File: src/rtl/glb_ld_strm_tx.sv
// GLB load-stream transmitter: walks a nested-loop address pattern over bank memory
// and streams the words to one PRR input lane in scheduled-valid or ready/valid mode.
module glb_ld_strm_tx #(
  parameter int DATA_WIDTH = 16,
  parameter int ADDR_WIDTH = 16,
  parameter int LOOP_LEVEL = 4,
  parameter int CNT_WIDTH  = 16,
  parameter int FIFO_DEPTH = 4
) (
  input  logic                             clk,
  input  logic                             reset,
  input  logic                             stall,
  input  logic                             cfg_start,
  input  logic [1:0]                       cfg_mode,
  input  logic [2:0]                       cfg_dim,
  input  logic [ADDR_WIDTH-1:0]            cfg_start_addr,
  input  logic [LOOP_LEVEL*CNT_WIDTH-1:0]  cfg_extent,
  input  logic [LOOP_LEVEL*ADDR_WIDTH-1:0] cfg_data_stride,
  input  logic [LOOP_LEVEL*CNT_WIDTH-1:0]  cfg_cycle_stride,
  output logic                             mem_rd_en,
  output logic [ADDR_WIDTH-1:0]            mem_rd_addr,
  input  logic [DATA_WIDTH-1:0]            mem_rd_data,
  output logic [DATA_WIDTH-1:0]            io16_g2io,
  output logic                             io1_g2io,
  input  logic                             io1_io2g,
  output logic                             strm_data_flush,
  output logic                             busy,
  output logic                             done
);

  localparam int PTR_W = $clog2(FIFO_DEPTH);

  typedef enum logic [1:0] {IDLE, FLUSH, RUN, DRAIN} state_t;

  state_t                  state;
  logic                    mode_rv;
  logic [2:0]              dim_q;
  logic [ADDR_WIDTH-1:0]   start_q;
  logic [CNT_WIDTH-1:0]    ext_m1   [LOOP_LEVEL];
  logic [ADDR_WIDTH-1:0]   dstride  [LOOP_LEVEL];
  logic [CNT_WIDTH-1:0]    cstride  [LOOP_LEVEL];
  logic [CNT_WIDTH-1:0]    iter     [LOOP_LEVEL];
  logic [CNT_WIDTH-1:0]    iter_nxt [LOOP_LEVEL];
  logic [ADDR_WIDTH-1:0]   doff     [LOOP_LEVEL];
  logic [ADDR_WIDTH-1:0]   doff_nxt [LOOP_LEVEL];
  logic [CNT_WIDTH-1:0]    coff     [LOOP_LEVEL];
  logic [CNT_WIDTH-1:0]    coff_nxt [LOOP_LEVEL];
  logic [CNT_WIDTH-1:0]    t_cnt;
  logic                    t_ovf;
  logic [ADDR_WIDTH-1:0]   addr;
  logic [CNT_WIDTH-1:0]    sched;
  logic                    last_elem;
  logic                    carry;

  logic                    rd_pending;
  logic                    hold_valid;
  logic [DATA_WIDTH-1:0]   hold_data;
  logic                    ret_valid;
  logic [DATA_WIDTH-1:0]   ret_data;
  logic [DATA_WIDTH-1:0]   fifo_mem [FIFO_DEPTH];
  logic [PTR_W-1:0]        wr_ptr;
  logic [PTR_W-1:0]        rd_ptr;
  logic [PTR_W:0]          occ;
  logic [PTR_W+1:0]        fill;
  logic                    fifo_ne;
  logic                    pop;
  logic                    rv_room;
  logic                    sched_ok;
  logic                    issue;

  // Offsets of inactive levels stay zero, so summing every level is safe.
  always_comb begin
    addr  = start_q;
    sched = '0;
    for (int l = 0; l < LOOP_LEVEL; l++) begin
      addr  = addr + doff[l];
      sched = sched + coff[l];
    end
  end

  always_comb begin
    carry     = 1'b1;
    last_elem = 1'b1;
    for (int l = 0; l < LOOP_LEVEL; l++) begin
      iter_nxt[l] = iter[l];
      doff_nxt[l] = doff[l];
      coff_nxt[l] = coff[l];
      if (l < int'(dim_q)) begin
        if (iter[l] != ext_m1[l]) last_elem = 1'b0;
        if (carry) begin
          if (iter[l] == ext_m1[l]) begin
            iter_nxt[l] = '0;
            doff_nxt[l] = '0;
            coff_nxt[l] = '0;
          end else begin
            iter_nxt[l] = iter[l] + CNT_WIDTH'(1);
            doff_nxt[l] = doff[l] + dstride[l];
            coff_nxt[l] = coff[l] + cstride[l];
            carry       = 1'b0;
          end
        end
      end
    end
  end

  // A return that lands during a stall is parked in hold_data until the stall ends.
  assign ret_valid = rd_pending | hold_valid;
  assign ret_data  = hold_valid ? hold_data : mem_rd_data;
  assign fifo_ne   = (occ != '0);
  assign io1_g2io  = fifo_ne & ~stall;
  assign io16_g2io = fifo_ne ? fifo_mem[rd_ptr] : '0;
  assign pop       = io1_g2io & (~mode_rv | io1_io2g);
  assign fill      = {1'b0, occ} + (PTR_W+2)'(ret_valid) - (PTR_W+2)'(pop);
  assign rv_room   = (fill < (PTR_W+2)'(FIFO_DEPTH));
  assign sched_ok  = t_ovf | (t_cnt >= sched);
  assign issue     = (state == RUN) & ~stall & (mode_rv ? rv_room : sched_ok);

  assign mem_rd_en       = issue;
  assign mem_rd_addr     = issue ? addr : '0;
  assign strm_data_flush = (state == FLUSH);
  assign busy            = (state != IDLE);

  always_ff @(posedge clk) begin
    if (reset) begin
      state   <= IDLE;
      done    <= 1'b0;
      mode_rv <= 1'b0;
      dim_q   <= '0;
      start_q <= '0;
      t_cnt   <= '0;
      t_ovf   <= 1'b0;
      for (int l = 0; l < LOOP_LEVEL; l++) begin
        ext_m1[l]  <= '0;
        dstride[l] <= '0;
        cstride[l] <= '0;
        iter[l]    <= '0;
        doff[l]    <= '0;
        coff[l]    <= '0;
      end
    end else begin
      done <= 1'b0;
      if (!stall) begin
        case (state)
          IDLE: begin
            if (cfg_start && (cfg_mode == 2'd1 || cfg_mode == 2'd2)) begin
              mode_rv <= (cfg_mode == 2'd2);
              dim_q   <= cfg_dim;
              start_q <= cfg_start_addr;
              for (int l = 0; l < LOOP_LEVEL; l++) begin
                ext_m1[l]  <= (cfg_extent[l*CNT_WIDTH +: CNT_WIDTH] == '0) ? '0 :
                              cfg_extent[l*CNT_WIDTH +: CNT_WIDTH] - CNT_WIDTH'(1);
                dstride[l] <= cfg_data_stride[l*ADDR_WIDTH +: ADDR_WIDTH];
                cstride[l] <= cfg_cycle_stride[l*CNT_WIDTH +: CNT_WIDTH];
                iter[l]    <= '0;
                doff[l]    <= '0;
                coff[l]    <= '0;
              end
              state <= FLUSH;
            end
          end
          FLUSH: begin
            if (dim_q == '0) begin
              state <= IDLE;
              done  <= 1'b1;
            end else begin
              state <= RUN;
              t_cnt <= '0;
              t_ovf <= 1'b0;
            end
          end
          RUN: begin
            t_cnt <= t_cnt + CNT_WIDTH'(1);
            if (&t_cnt) t_ovf <= 1'b1;
            if (issue) begin
              iter <= iter_nxt;
              doff <= doff_nxt;
              coff <= coff_nxt;
              if (last_elem) state <= DRAIN;
            end
          end
          DRAIN: begin
            if (pop && occ == (PTR_W+1)'(1) && !ret_valid) begin
              state <= IDLE;
              done  <= 1'b1;
            end
          end
          default: state <= IDLE;
        endcase
      end
    end
  end

  always_ff @(posedge clk) begin
    if (reset) begin
      rd_pending <= 1'b0;
      hold_valid <= 1'b0;
      hold_data  <= '0;
      wr_ptr     <= '0;
      rd_ptr     <= '0;
      occ        <= '0;
      for (int i = 0; i < FIFO_DEPTH; i++) fifo_mem[i] <= '0;
    end else if (!stall) begin
      rd_pending <= issue;
      hold_valid <= 1'b0;
      if (ret_valid) begin
        fifo_mem[wr_ptr] <= ret_data;
        wr_ptr           <= wr_ptr + PTR_W'(1);
      end
      if (pop) rd_ptr <= rd_ptr + PTR_W'(1);
      occ <= occ + (PTR_W+1)'(ret_valid) - (PTR_W+1)'(pop);
    end else if (rd_pending) begin
      hold_data  <= mem_rd_data;
      hold_valid <= 1'b1;
      rd_pending <= 1'b0;
    end
  end

endmodule
File: config.mk
export PLATFORM = asap7
export DESIGN_NAME = glb_ld_strm_tx
export DESIGN_NICKNAME = d
export VERILOG_FILES = /design/src/rtl/glb_ld_strm_tx.sv
export SDC_FILE = /design/constraint.sdc
export NUM_CORES = 1
export LEC_CHECK = 0
export ABC_AREA = 1
export ABC_CLOCK_PERIOD_IN_PS = 610
export BUFFER_PORTS_ARGS = -buffer_cell BUFx2_ASAP7_75t_R
export CORE_MARGIN = 1
export CORE_UTILIZATION = 45
export CORNER = BC
export CTS_CLUSTER_DIAMETER = 15
export DETAILED_ROUTE_END_ITERATION = 8
export GPL_TIMING_DRIVEN = 0
export PLACE_DENSITY_LB_ADDON = 0.2
export REMOVE_ABC_BUFFERS = 1
export SLEW_MARGIN = 30
export SYNTH_ARGS = -nofsm -noshare
export SYNTH_HDL_FRONTEND = slang
export SYNTH_SLANG_ARGS = --single-unit
File: constraint.sdc
# times in ps, capacitances in fF
create_clock -name clk -period 610 [get_ports clk]
set_input_delay 61 -clock clk [delete_from_list [all_inputs] [get_ports clk]]
set_output_delay 61 -clock clk [all_outputs]
set_load 1 [all_outputs]
==> results of run 1 <==
-- flip-flops by register name (all words and copies together), names as in the netlist, 64 cells and up, named ones only --
register / cells
coff: 64
cstride: 64
doff: 64
dstride: 64
ext_m1: 64
fifo_mem: 64
iter: 64
-- worst max-delay path, delay by kind of cell (launching register included) --
kind	cells	cell delay [ps]
fa+ha+maj	6	168
flops	1	39
simple gates	6	88
xor+xnor	1	24
buf+inv	7	88
compound gates	5	80
-- cell type report --
class,instances,area [µm²]
Tap cell,308,8.981
Sequential cell,515,150.2
Inverter,768,34.15
Clock buffer,44,12.48
Timing Repair Buffer,714,65.64
Fill cell,5867,532.9
Multi-Input combinational cell,2666,305.6
Clock inverter,12,1.881
-- cells by family after synthesis --
| logic type | share of synthesized area |
|---|---|
| xor+xnor | 0.07004 |
| compound gates | 0.2603 |
| simple gates | 0.2246 |
| fa+ha+maj | 0.04797 |
| buf+inv | 0.1004 |
| flops | 0.2968 |
-- metrics by stage --
stage	instances	util	hold slack, ps	power, mW	setup TNS (ps)
floorplan	3949	-	35.10	1.699	-43457
global placement	4527	0.4655	36.03	1.824	-347865
detailed placement	4597	0.4812	36.15	1.892	-4051
CTS	4991	0.5170	0.0008119	3.017	-79.82
global route	5027	0.5207	0.4415	3.076	-175.2
finish	5027	0.5207	5.396	3.007	-50.46
-- timing repair --
action                                  4_1_cts  5_1_grt
hold buffers                                308        0
gates resized for setup                      13       21
pin swaps                                    25       24
endpoints found under the setup margin      164       83
endpoints found under the hold margin       206        0
setup buffers                                30       31
-- layer usage --
metal / up-vias / wire length, µm
M3: 1512 / 5802
M7: - / 0
M6: 0 / 0
M4: 224 / 808
M5: 0 / 301
M2: 20216 / 4507
M1: 14470 / -
-- how the worst max path moves through the flow --
stage                from               to  slack (ps)
4_1_cts           doff[1]  mem_rd_addr[15]         -39
5_1_grt        start_q[1]  mem_rd_addr[15]         -56
2_1_floorplan    coff[17]         coff[16]        -214
3_3_place_gp        reset     ext_m1[3][7]       -1001
3_5_place_dp     coff[33]         iter[23]         -59
6_report       start_q[1]  mem_rd_addr[15]         -26
-- power by group through the flow --
stage	Combinational, mW	Clock, mW	Sequential, mW
after floorplan	0.315	0	1.38
after global placement	0.435	0	1.39
after detailed placement	0.503	0	1.39
after CTS	0.547	1.12	1.35
after global routing	0.572	1.16	1.34
final	0.550	1.11	1.34
-- cell usage after synthesis (all sizes together) (14+ instances only) --
library cell / instances / area (µm²)
AND3: 156 / 13.65
AO32: 193 / 22.51
NAND2: 328 / 28.69
OAI21: 234 / 27.29
AO21: 219 / 19.16
NAND3: 168 / 27.08
INV: 768 / 33.65
OA21: 88 / 8.981
MAJ: 17 / 2.231
AOI21: 306 / 35.69
AO22: 26 / 3.412
DFFHQN: 515 / 150.2
OAI22: 60 / 8.748
NOR2: 310 / 27.18
BUF: 218 / 17.13
FA: 108 / 22.04
OR4: 14 / 1.429
XNOR2: 51 / 8.179
AND2: 144 / 12.60
XOR2: 170 / 27.26
OA211: 27 / 3.149
==> qor.yml, run 1 <==
synthesis:
  synth_cells: 4167
  synth_warnings: 1
  synth_area_um2: 506.0
  synth_top_flop_cell: "DFFHQNx1"
  synth-seq-cells: 515
  synthDistinctLibCells: 38
  synth_area_per_cell_um2: 0.1214
  seq_area_frac_synth: 0.2968
  synthArstFlopShare: 0
global_route:
  grtUsagem2: 0.2545
  grt_max_degree: 67
  grt_pass1_wl_um: 17650
  grt_overflow: 0
  grt_pass1_vias: 34105
  m4_usage: 0.01374
  top_usage_layer: "M2"
  grt_usage: 0.1079
  grtUsagem3: 0.2335
floorplanning:
  chipHeight_um: 35.53
  dieArea_um2: 1263
  die_x_um: 35.53
  pin_count: 271
  fp.coreArea_um2: 1112
  rows: 123
  start_util: 0.4551
critical_path:
  crit_type: "reg -> out"
  r2r_setup_slack_ps: 25
  critical_path_arrival_ps: 575
  cp_slowest_cell: "FAx1"
  rr_worst_depth: 14
  r2r-start: "state[0]"
  required_ps: 549
  crit_top_cell: "FAx1"
  r2r-end: "doff[15]"
  cpPeakStageDelay_ps: 41
  critPathMaxFanout: 2
  start_kind: "register"
  cp-end-kind: "output pin"
worst_hold_path:
  hold_path_end: "start_q[6]"
  min_path_type: "in -> reg"
  min-delay-start: "cfg_start_addr[6]"
  hold_depth: 3
timing:
  max_freq_mhz: 1572
  fin_crit_sh: 1.043
  finalClockSkew_ps: 12.61
  tightest_slew_ps: 195.8
  fin_ws_ps: -25.95
  slew_viol_final: 0
  finalHoldViolCount: 0
  slew_headroom: 0.3881
  fin_crit_ps: 635.9
  finalSetupViolations: 2
  rsz0062_at_grt: "true"
finish:
  finalInstanceArea_um2: 579.0
  num_antenna_cells: 0
  layout_common_cells: "737 x INVx1, 574 x BUFx2, 514 x DFFHQNx1"
  layout-drive-gt1-share: 0.2810
  syn2layout_area_growth_pct: 14.41
  final_common_cell: "INVx1"
  nets: 5037
clock_tree:
  cts_made_buffers: 30
  clkSinkCount: 515
  max-clock-path-buffers: 3
  clkTransAtPathRegs_ps: 17
  htreeDepth: 1
  cts_tree: "done"
  clockRootBuffer: "BUFx8"
  clock_latency_ps: 83
job:
  drv_cap: 0
routing:
  ant_nets: 0
  drt-wirelength-per-cell_um: 2.272
  drt_iter0_markers: 683
  dr.pass1.iters: 6
  drc: 0
  via_per_inst: 7.245
  wl_um: 11420
  vias: 36422
power_and_ir_drop:
  p_int_mw: 2.159
  powerDensity_nw_per_um2: 5194
  p_seq_frac: 0.447
  ir_drop_mv: 2.802
  p_clk_frac: 0.370
  power_switching_mw: 0.8477
  p_leak_nw: 386.8
  pwr-share-comb: 0.183
  swShare: 0.2819
placement:
  io_buffer_count: 270
  dp_hpwl_um: 8464
  dp_slack_ps: -59.17
  place_area_um2: 535.1
  place_congestion: 0.5645
outcome:
  violations: "negative setup slack"
  outcome: "finished, violations left"
No activity file was read; power rests on OpenSTA's default activity.
==> run 2, diff against run 1 <==
CORE_ASPECT_RATIO = 2   (was not set)
==> run 2 against run 1 <==
Net effect:
- the run still ends with negative setup slack unresolved
- global-route usage grew 0.45 points
- sequential cell count is the same
- clock skew shrank 1.5 ps
- die area grew 0.64%
- register-to-register slack lost 3 ps
- final cell count shrank 2.8%
- core utilization shrank 1.4 points
- sequential power is essentially flat
- largest cell class unchanged
- via count shrank 0.96%
- setup slack gained 12 ps
- maximum frequency grew 1.8%
==> qor.yml, run 2 (synthesized netlist as in run 1, its figures left out) <==
floorplanning:
  chipHeight_um: 49.42  # +39%
  dieArea_um2: 1271  # +0.64%
  pin_count: 271  # unchanged
  die_x_um: 25.71  # -28%
  start_util: 0.4528  # -0.002316
  fp.coreArea_um2: 1118  # +0.51%
  rows: 175  # +42%
critical_path:
  crit_type: "reg -> out"
  required_ps: 549  # about the same
  start_kind: "register"
  critPathLaunch: "doff[17]"
  worstSetupEndpoint: "mem_rd_addr[15]"
  r2r_setup_slack_ps: 22  # -3 ps
  cp-end-kind: "output pin"
  r2r-end: "coff[27]"
  critPathMaxFanout: 2  # unchanged
  r2r-start: "coff[36]"
  critical_path_arrival_ps: 563  # -12 ps
  rr_worst_depth: 29  # +15
placement:
  io_buffer_count: 270  # unchanged
  dp_hpwl_um: 9296  # +9.8%
  dp.cells: 4644  # +1.0%
  place_congestion: 0.5852  # +3.7%
global_route:
  grt_pass1_wl_um: 18280  # +3.6%
  grt_max_degree: 65  # -3.0%
  grt_overflow: 0  # unchanged
  grt_pass1_vias: 33898  # -0.61%
  grt_usage: 0.1124  # +0.004483
timing:
  slew_viol_final: 0  # unchanged
  fin_crit_sh: 1.024  # -0.01887
  max_freq_mhz: 1601  # +1.8%
  tightest_slew_ps: 215.6  # +19.80 ps
  rsz0062_at_grt: "true"
  finalSetupViolations: 2  # unchanged
  whs_ps: 6.377  # +0.9807 ps
  fin_crit_ps: 624.4  # -11.51 ps
  finalHoldViolCount: 0  # unchanged
  finalClockSkew_ps: 11.15  # -1.462 ps
  slew_headroom: 0.3262  # -0.06187
  fin_ws_ps: -14.44  # +11.51 ps
power_and_ir_drop:
  p_seq_frac: 0.453  # +0.006
  p_leak_nw: 378.7  # -2.1%
  swShare: 0.2714  # -0.01049
  total_power_mw: 2.965  # -1.4%
  ir_drop_mv: 3.276  # +17%
  pwr-share-comb: 0.181  # -0.002
  powerDensity_nw_per_um2: 5232  # +0.73%
  power_switching_mw: 0.8047  # -5.1%
  p_int_mw: 2.160  # about the same
  p_clk_frac: 0.366  # -0.004
routing:
  drc: 0  # unchanged
  wl_um: 12080  # +5.8%
  ant_nets: 0  # unchanged
  drt-wirelength-per-cell_um: 2.472  # +8.8%
  drt_iter0_markers: 634  # -7.2%
  vias: 36071  # -0.96%
  via_per_inst: 7.381  # +1.9%
  dr.pass1.iters: 4  # -2
finish:
  num_antenna_cells: 0  # unchanged
  final_common_cell: "INVx1"
  nFillCells: 5856  # -0.19%
  regArea_um2: 150.2  # unchanged
  nets: 4864  # -3.4%
  multiInputGateArea_um2: 305.5  # about the same
  syn2layout_area_growth_pct: 11.99
  layout_common_cells: "744 x INVx1, 514 x DFFHQNx1, 410 x BUFx2"
  layout-drive-gt1-share: 0.2502  # -0.03083
  stdcell_count: 4887  # -2.8%
outcome:
  violations: "negative setup slack"
  outcome: "finished, violations left"
clock_tree:
  clkSinkCount: 515  # unchanged
  htreeDepth: 1  # unchanged
  cts_made_buffers: 25  # -17%
  cts_tree: "done"
  clock_latency_ps: 73  # -11 ps
  clkTransAtPathRegs_ps: 28  # +11 ps
  clockRootBuffer: "BUFx16f"
  max-clock-path-buffers: 3  # unchanged
job:
  drv_cap: 0  # unchanged
worst_hold_path:
  min_path_type: "in -> reg"
[run 2: cell count changes in the layout (fill, tap and decap cells not counted), sizes merged]
| cell | previous run | this run |
|---|---|---|
| CKINVDC | 3 | 0 |
| INV | 777 | 774 |
| BUF | 758 | 582 |
[run 2: area by class of cell]
type,instances,share of cell area
Clock buffer,36,0.02210
Clock inverter,6,0.0009519
Inverter,768,0.06002
Multi-Input combinational cell,2666,0.5391
Sequential cell,515,0.2650
Tap cell,350,0.01801
Timing Repair Buffer,546,0.09485
[run 2: critical path, stage by stage, from the launching register on]
cell      delay, ps
DFFHQNx1         42
INVx2            12
FAx1             31
INVx1            13
FAx1             29
INVx1            15
FAx1             39
OR2x2            24
FAx1             21
FAx1             31
AOI21x1          11
OA21x2           23
FAx1             16
INVx1            14
NAND3x1          13
AND3x2           25
NOR3x1            9
INVx1            10
AO22x2           18
NOR2x1            8
INVx1            10
AOI21x1          10
AO21x1           17
XOR2x2           24
NOR2x1           10
BUFx3            17
[run 2: worst min path at each step]
stage	slack, ps	to	cells after the start	start
5_1_grt	0.02	cstride[2][4]	2	cfg_cycle_stride[36]
4_1_cts	0.6	ext_m1[0][0]	3	cfg_extent[0]
3_3_place_gp	36	ext_m1[2][11]	1	ext_m1[2][11]
6_report	6	cstride[2][4]	2	cfg_cycle_stride[36]
3_5_place_dp	36	ext_m1[2][11]	1	ext_m1[2][11]
2_1_floorplan	35	ext_m1[2][11]	1	ext_m1[2][11]
[run 2: metal layers]
layer | GRT usage | routed length (µm) | share of wire | vias up
M6 | 0 | 0 | 0 | 4
M4 | 0.01613 | 884 | 0.073 | 170
M5 | 0.01825 | 260 | 0.022 | 4
M1 | - | - | - | 14121
M3 | 0.2648 | 6648 | 0.55 | 1608
M7 | 0 | 6 | 0.00050 | -
M2 | 0.2389 | 4279 | 0.35 | 20164
[run 2: timing repair]
item / CTS / global route
endpoints found under the setup margin: 194 / 100
setup buffers: 28 / 32
hold buffers: 140 / 1
endpoints found under the hold margin: 139 / 1
gates resized for setup: 14 / 7
pin swaps: 22 / 29
[run 2: per-stage QoR]
stage                       util  setup TNS (ps)  setup WS, ps  instance area [µm²]
after floorplan                -          -43457        -214.1                488.9
after global placement    0.4642         -365161         -1080                518.8
after detailed placement  0.4811           -7061        -86.40                537.7
after CTS                 0.5044          -44.26        -24.63                563.8
after global routing      0.5071          -78.59        -39.85                566.7
final                     0.5071          -22.61        -14.44                566.7
[run 2: power by group through the flow]
stage	sequential (mW)	combinational (mW)	clock (mW)
floorplan	1.38	0.315	0
CTS	1.35	0.536	1.09
finish	1.34	0.537	1.08
global route	1.34	0.558	1.13
detailed placement	1.39	0.514	0
global placement	1.39	0.440	0
==> run 3, diff against run 2 <==
BUFFER_PORTS_ARGS = -buffer_cell BUFx3_ASAP7_75t_R   (was -buffer_cell BUFx2_ASAP7_75t_R)
CORE_UTILIZATION = 50   (was 45)
SLEW_MARGIN = not set   (was 30)
==> run 3 against run 2 <==
Net effect:
- the flow still finishes with violations (negative setup slack)
- die area down 9.4%
- first-iteration DRC count increased by 2.5%
- sequential cell count unchanged
- combinational power is 1% lower
- clock skew grew 0.71 ps
- global-route usage grew 0.86 points
- power increased by 0.96%
- final cell count decreased by 1.1%
- sequential share of layout area about the same
==> qor.yml, run 3 (synthesized netlist as in run 1, its figures left out) <==
placement:
  place_congestion: 0.5693  # -2.7%
  dp.cells: 4601  # -0.93%
  io_buffer_count: 270  # unchanged
  dp_hpwl_um: 8779  # -5.6%
  dp_slack_ps: -223.1  # -136.7 ps
  place_area_um2: 536.6  # -0.20%
floorplanning:
  start_util: 0.5026  # +0.04979
  dieArea_um2: 1151  # -9.4%
  chipHeight_um: 46.99  # -4.9%
  fp.coreArea_um2: 1007  # -9.9%
  die_x_um: 24.50  # -4.7%
  pin_count: 271  # unchanged
  rows: 166  # -5.1%
finish:
  final_common_cell: "INVx1"
  layout_common_cells: "745 x INVx1, 514 x DFFHQNx1, 329 x BUFx3"
  finalInstanceArea_um2: 566.0  # -0.12%
  layout-drive-gt1-share: 0.2442  # -0.005997
  multiInputGateArea_um2: 305.5  # about the same
  stdcell_count: 4833  # -1.1%
  nets: 4827  # -0.76%
  syn2layout_area_growth_pct: 11.86
  final_util: 0.5622  # +0.05509
  nFillCells: 5438  # -7.1%
  num_antenna_cells: 0  # unchanged
  regArea_um2: 150.2  # unchanged
clock_tree:
  cts_made_buffers: 25  # unchanged
  clock_latency_ps: 73  # about the same
  htreeDepth: 1  # unchanged
  cts_tree: "done"
  clkTransAtPathRegs_ps: 18  # -9 ps
  clkSinkCount: 515  # unchanged
  clockRootBuffer: "BUFx16f"
  max-clock-path-buffers: 3  # unchanged
global_route:
  grt_pass1_vias: 33943  # +0.13%
  grt_max_degree: 83  # +28%
  grt_pass1_wl_um: 17780  # -2.7%
  grt_overflow: 0  # unchanged
  grt_usage: 0.1210  # +0.008639
timing:
  finalClockSkew_ps: 11.86  # +0.7128 ps
  slew_viol_final: 0  # unchanged
  fin_ws_ps: -14.44  # -0.007000 ps
  finalSetupViolations: 2  # unchanged
  finalHoldViolCount: 0  # unchanged
  max_freq_mhz: 1601  # about the same
  whs_ps: 7.302  # +0.9246 ps
  fin_crit_ps: 624.4  # +0.007000 ps
  tightest_slew_ps: 283.6  # +68.01 ps
  fin_crit_sh: 1.024  # about the same
  slew_headroom: 0.1137  # -0.2125
  rsz0062_at_grt: "true"
critical_path:
  critPathMaxFanout: 2  # unchanged
  critical_path_arrival_ps: 563  # about the same
  crit_type: "reg -> out"
  cp-end-kind: "output pin"
  required_ps: 549  # about the same
  start_kind: "register"
job:
  drv_cap: 0  # unchanged
routing:
  dr.pass1.iters: 4  # unchanged
  ant_nets: 0  # unchanged
  drt-wirelength-per-cell_um: 2.409  # -2.5%
  drt_iter0_markers: 650  # +2.5%
  via_per_inst: 7.409  # +0.38%
  wl_um: 11640  # -3.6%
  drc: 0  # unchanged
  vias: 35809  # -0.73%
worst_hold_path:
  min_path_type: "in -> reg"
outcome:
  violations: "negative setup slack"
  outcome: "finished, violations left"
power_and_ir_drop:
  p_leak_nw: 381.2  # +0.67%
  ir_drop_mv: 3.630  # +11%
  powerDensity_nw_per_um2: 5288  # +1.1%
run 3: cell types whose count changed in the layout (fill, tap and decap cells not counted), sizes merged:
| cell | before | now |
|---|---|---|
| BUF | 582 | 542 |
| INV | 774 | 777 |
| CKINVDC | 0 | 1 |
run 3: routing by layer:
layer  wire [µm]  up-vias  global-route usage
M6             0        2                   0
M7             1        -                   0
M5           226        2             0.01762
M4           887      144             0.01646
M2          4088    20075              0.2589
M3          6440     1539              0.2855
M1             -    14047                   -
run 3: area by class of cell:
cell class                      instances  share of cell area
Timing Repair inverter                  1           0.0002061
Sequential cell                       515              0.2653
Tap cell                              332             0.01710
Clock inverter                          9            0.001520
Multi-Input combinational cell       2666              0.5397
Timing Repair Buffer                  508             0.09265
Clock buffer                           34             0.02280
Inverter                              768             0.06066
run 3: power breakdown:
part	total [mW]	switching (mW)	leakage (nW)	internal [mW]
Sequential	1.34	0.0310	84.9	1.31
Clock	1.12	0.474	14.0	0.646
Combinational	0.531	0.303	282	0.228
Total	2.99	0.807	381	2.19
run 3: final timing paths:
check,depth (start not counted),slack [ps],end,start
max reg2reg,25,19,iter[50],coff[25]
max,25,-14,mem_rd_addr[15],doff[17]
min reg2reg,1,36,ext_m1[2][11],ext_m1[2][11]
min,2,7,cstride[0][3],cfg_cycle_stride[3]
run 3: critical path: stages (launching register included):
cell	delay, ps
DFFHQNx1	42
INVx2	12
FAx1	29
INVx1	12
FAx1	30
INVx1	14
FAx1	43
OR2x2	26
FAx1	18
FAx1	32
AOI21x1	11
OA21x2	23
FAx1	16
INVx1	14
NAND3x1	13
AND3x2	25
NOR3x1	9
INVx1	9
AO22x2	18
NOR2x1	7
INVx1	11
AOI21x1	10
AO21x1	18
XOR2x2	25
NOR2x1	10
BUFx3	16
run 3: what timing repair did:
item / in CTS / in global routing
endpoints found under the hold margin: 123 / 0
pin swaps: 24 / 33
hold buffers: 125 / 0
gates cloned: 0 / 1
gates resized for setup: 14 / 21
setup endpoints to repair: 202 / 82
setup buffers: 32 / 32
run 3: stage by stage:
stage | setup TNS [ps] | power, mW
5_1_grt | -68.78 | 3.052
3_5_place_dp | -13981 | 1.894
4_1_cts | -51.25 | 3.001
3_3_place_gp | -257083 | 1.835
6_report | -19.59 | 2.993
2_1_floorplan | -43457 | 1.699
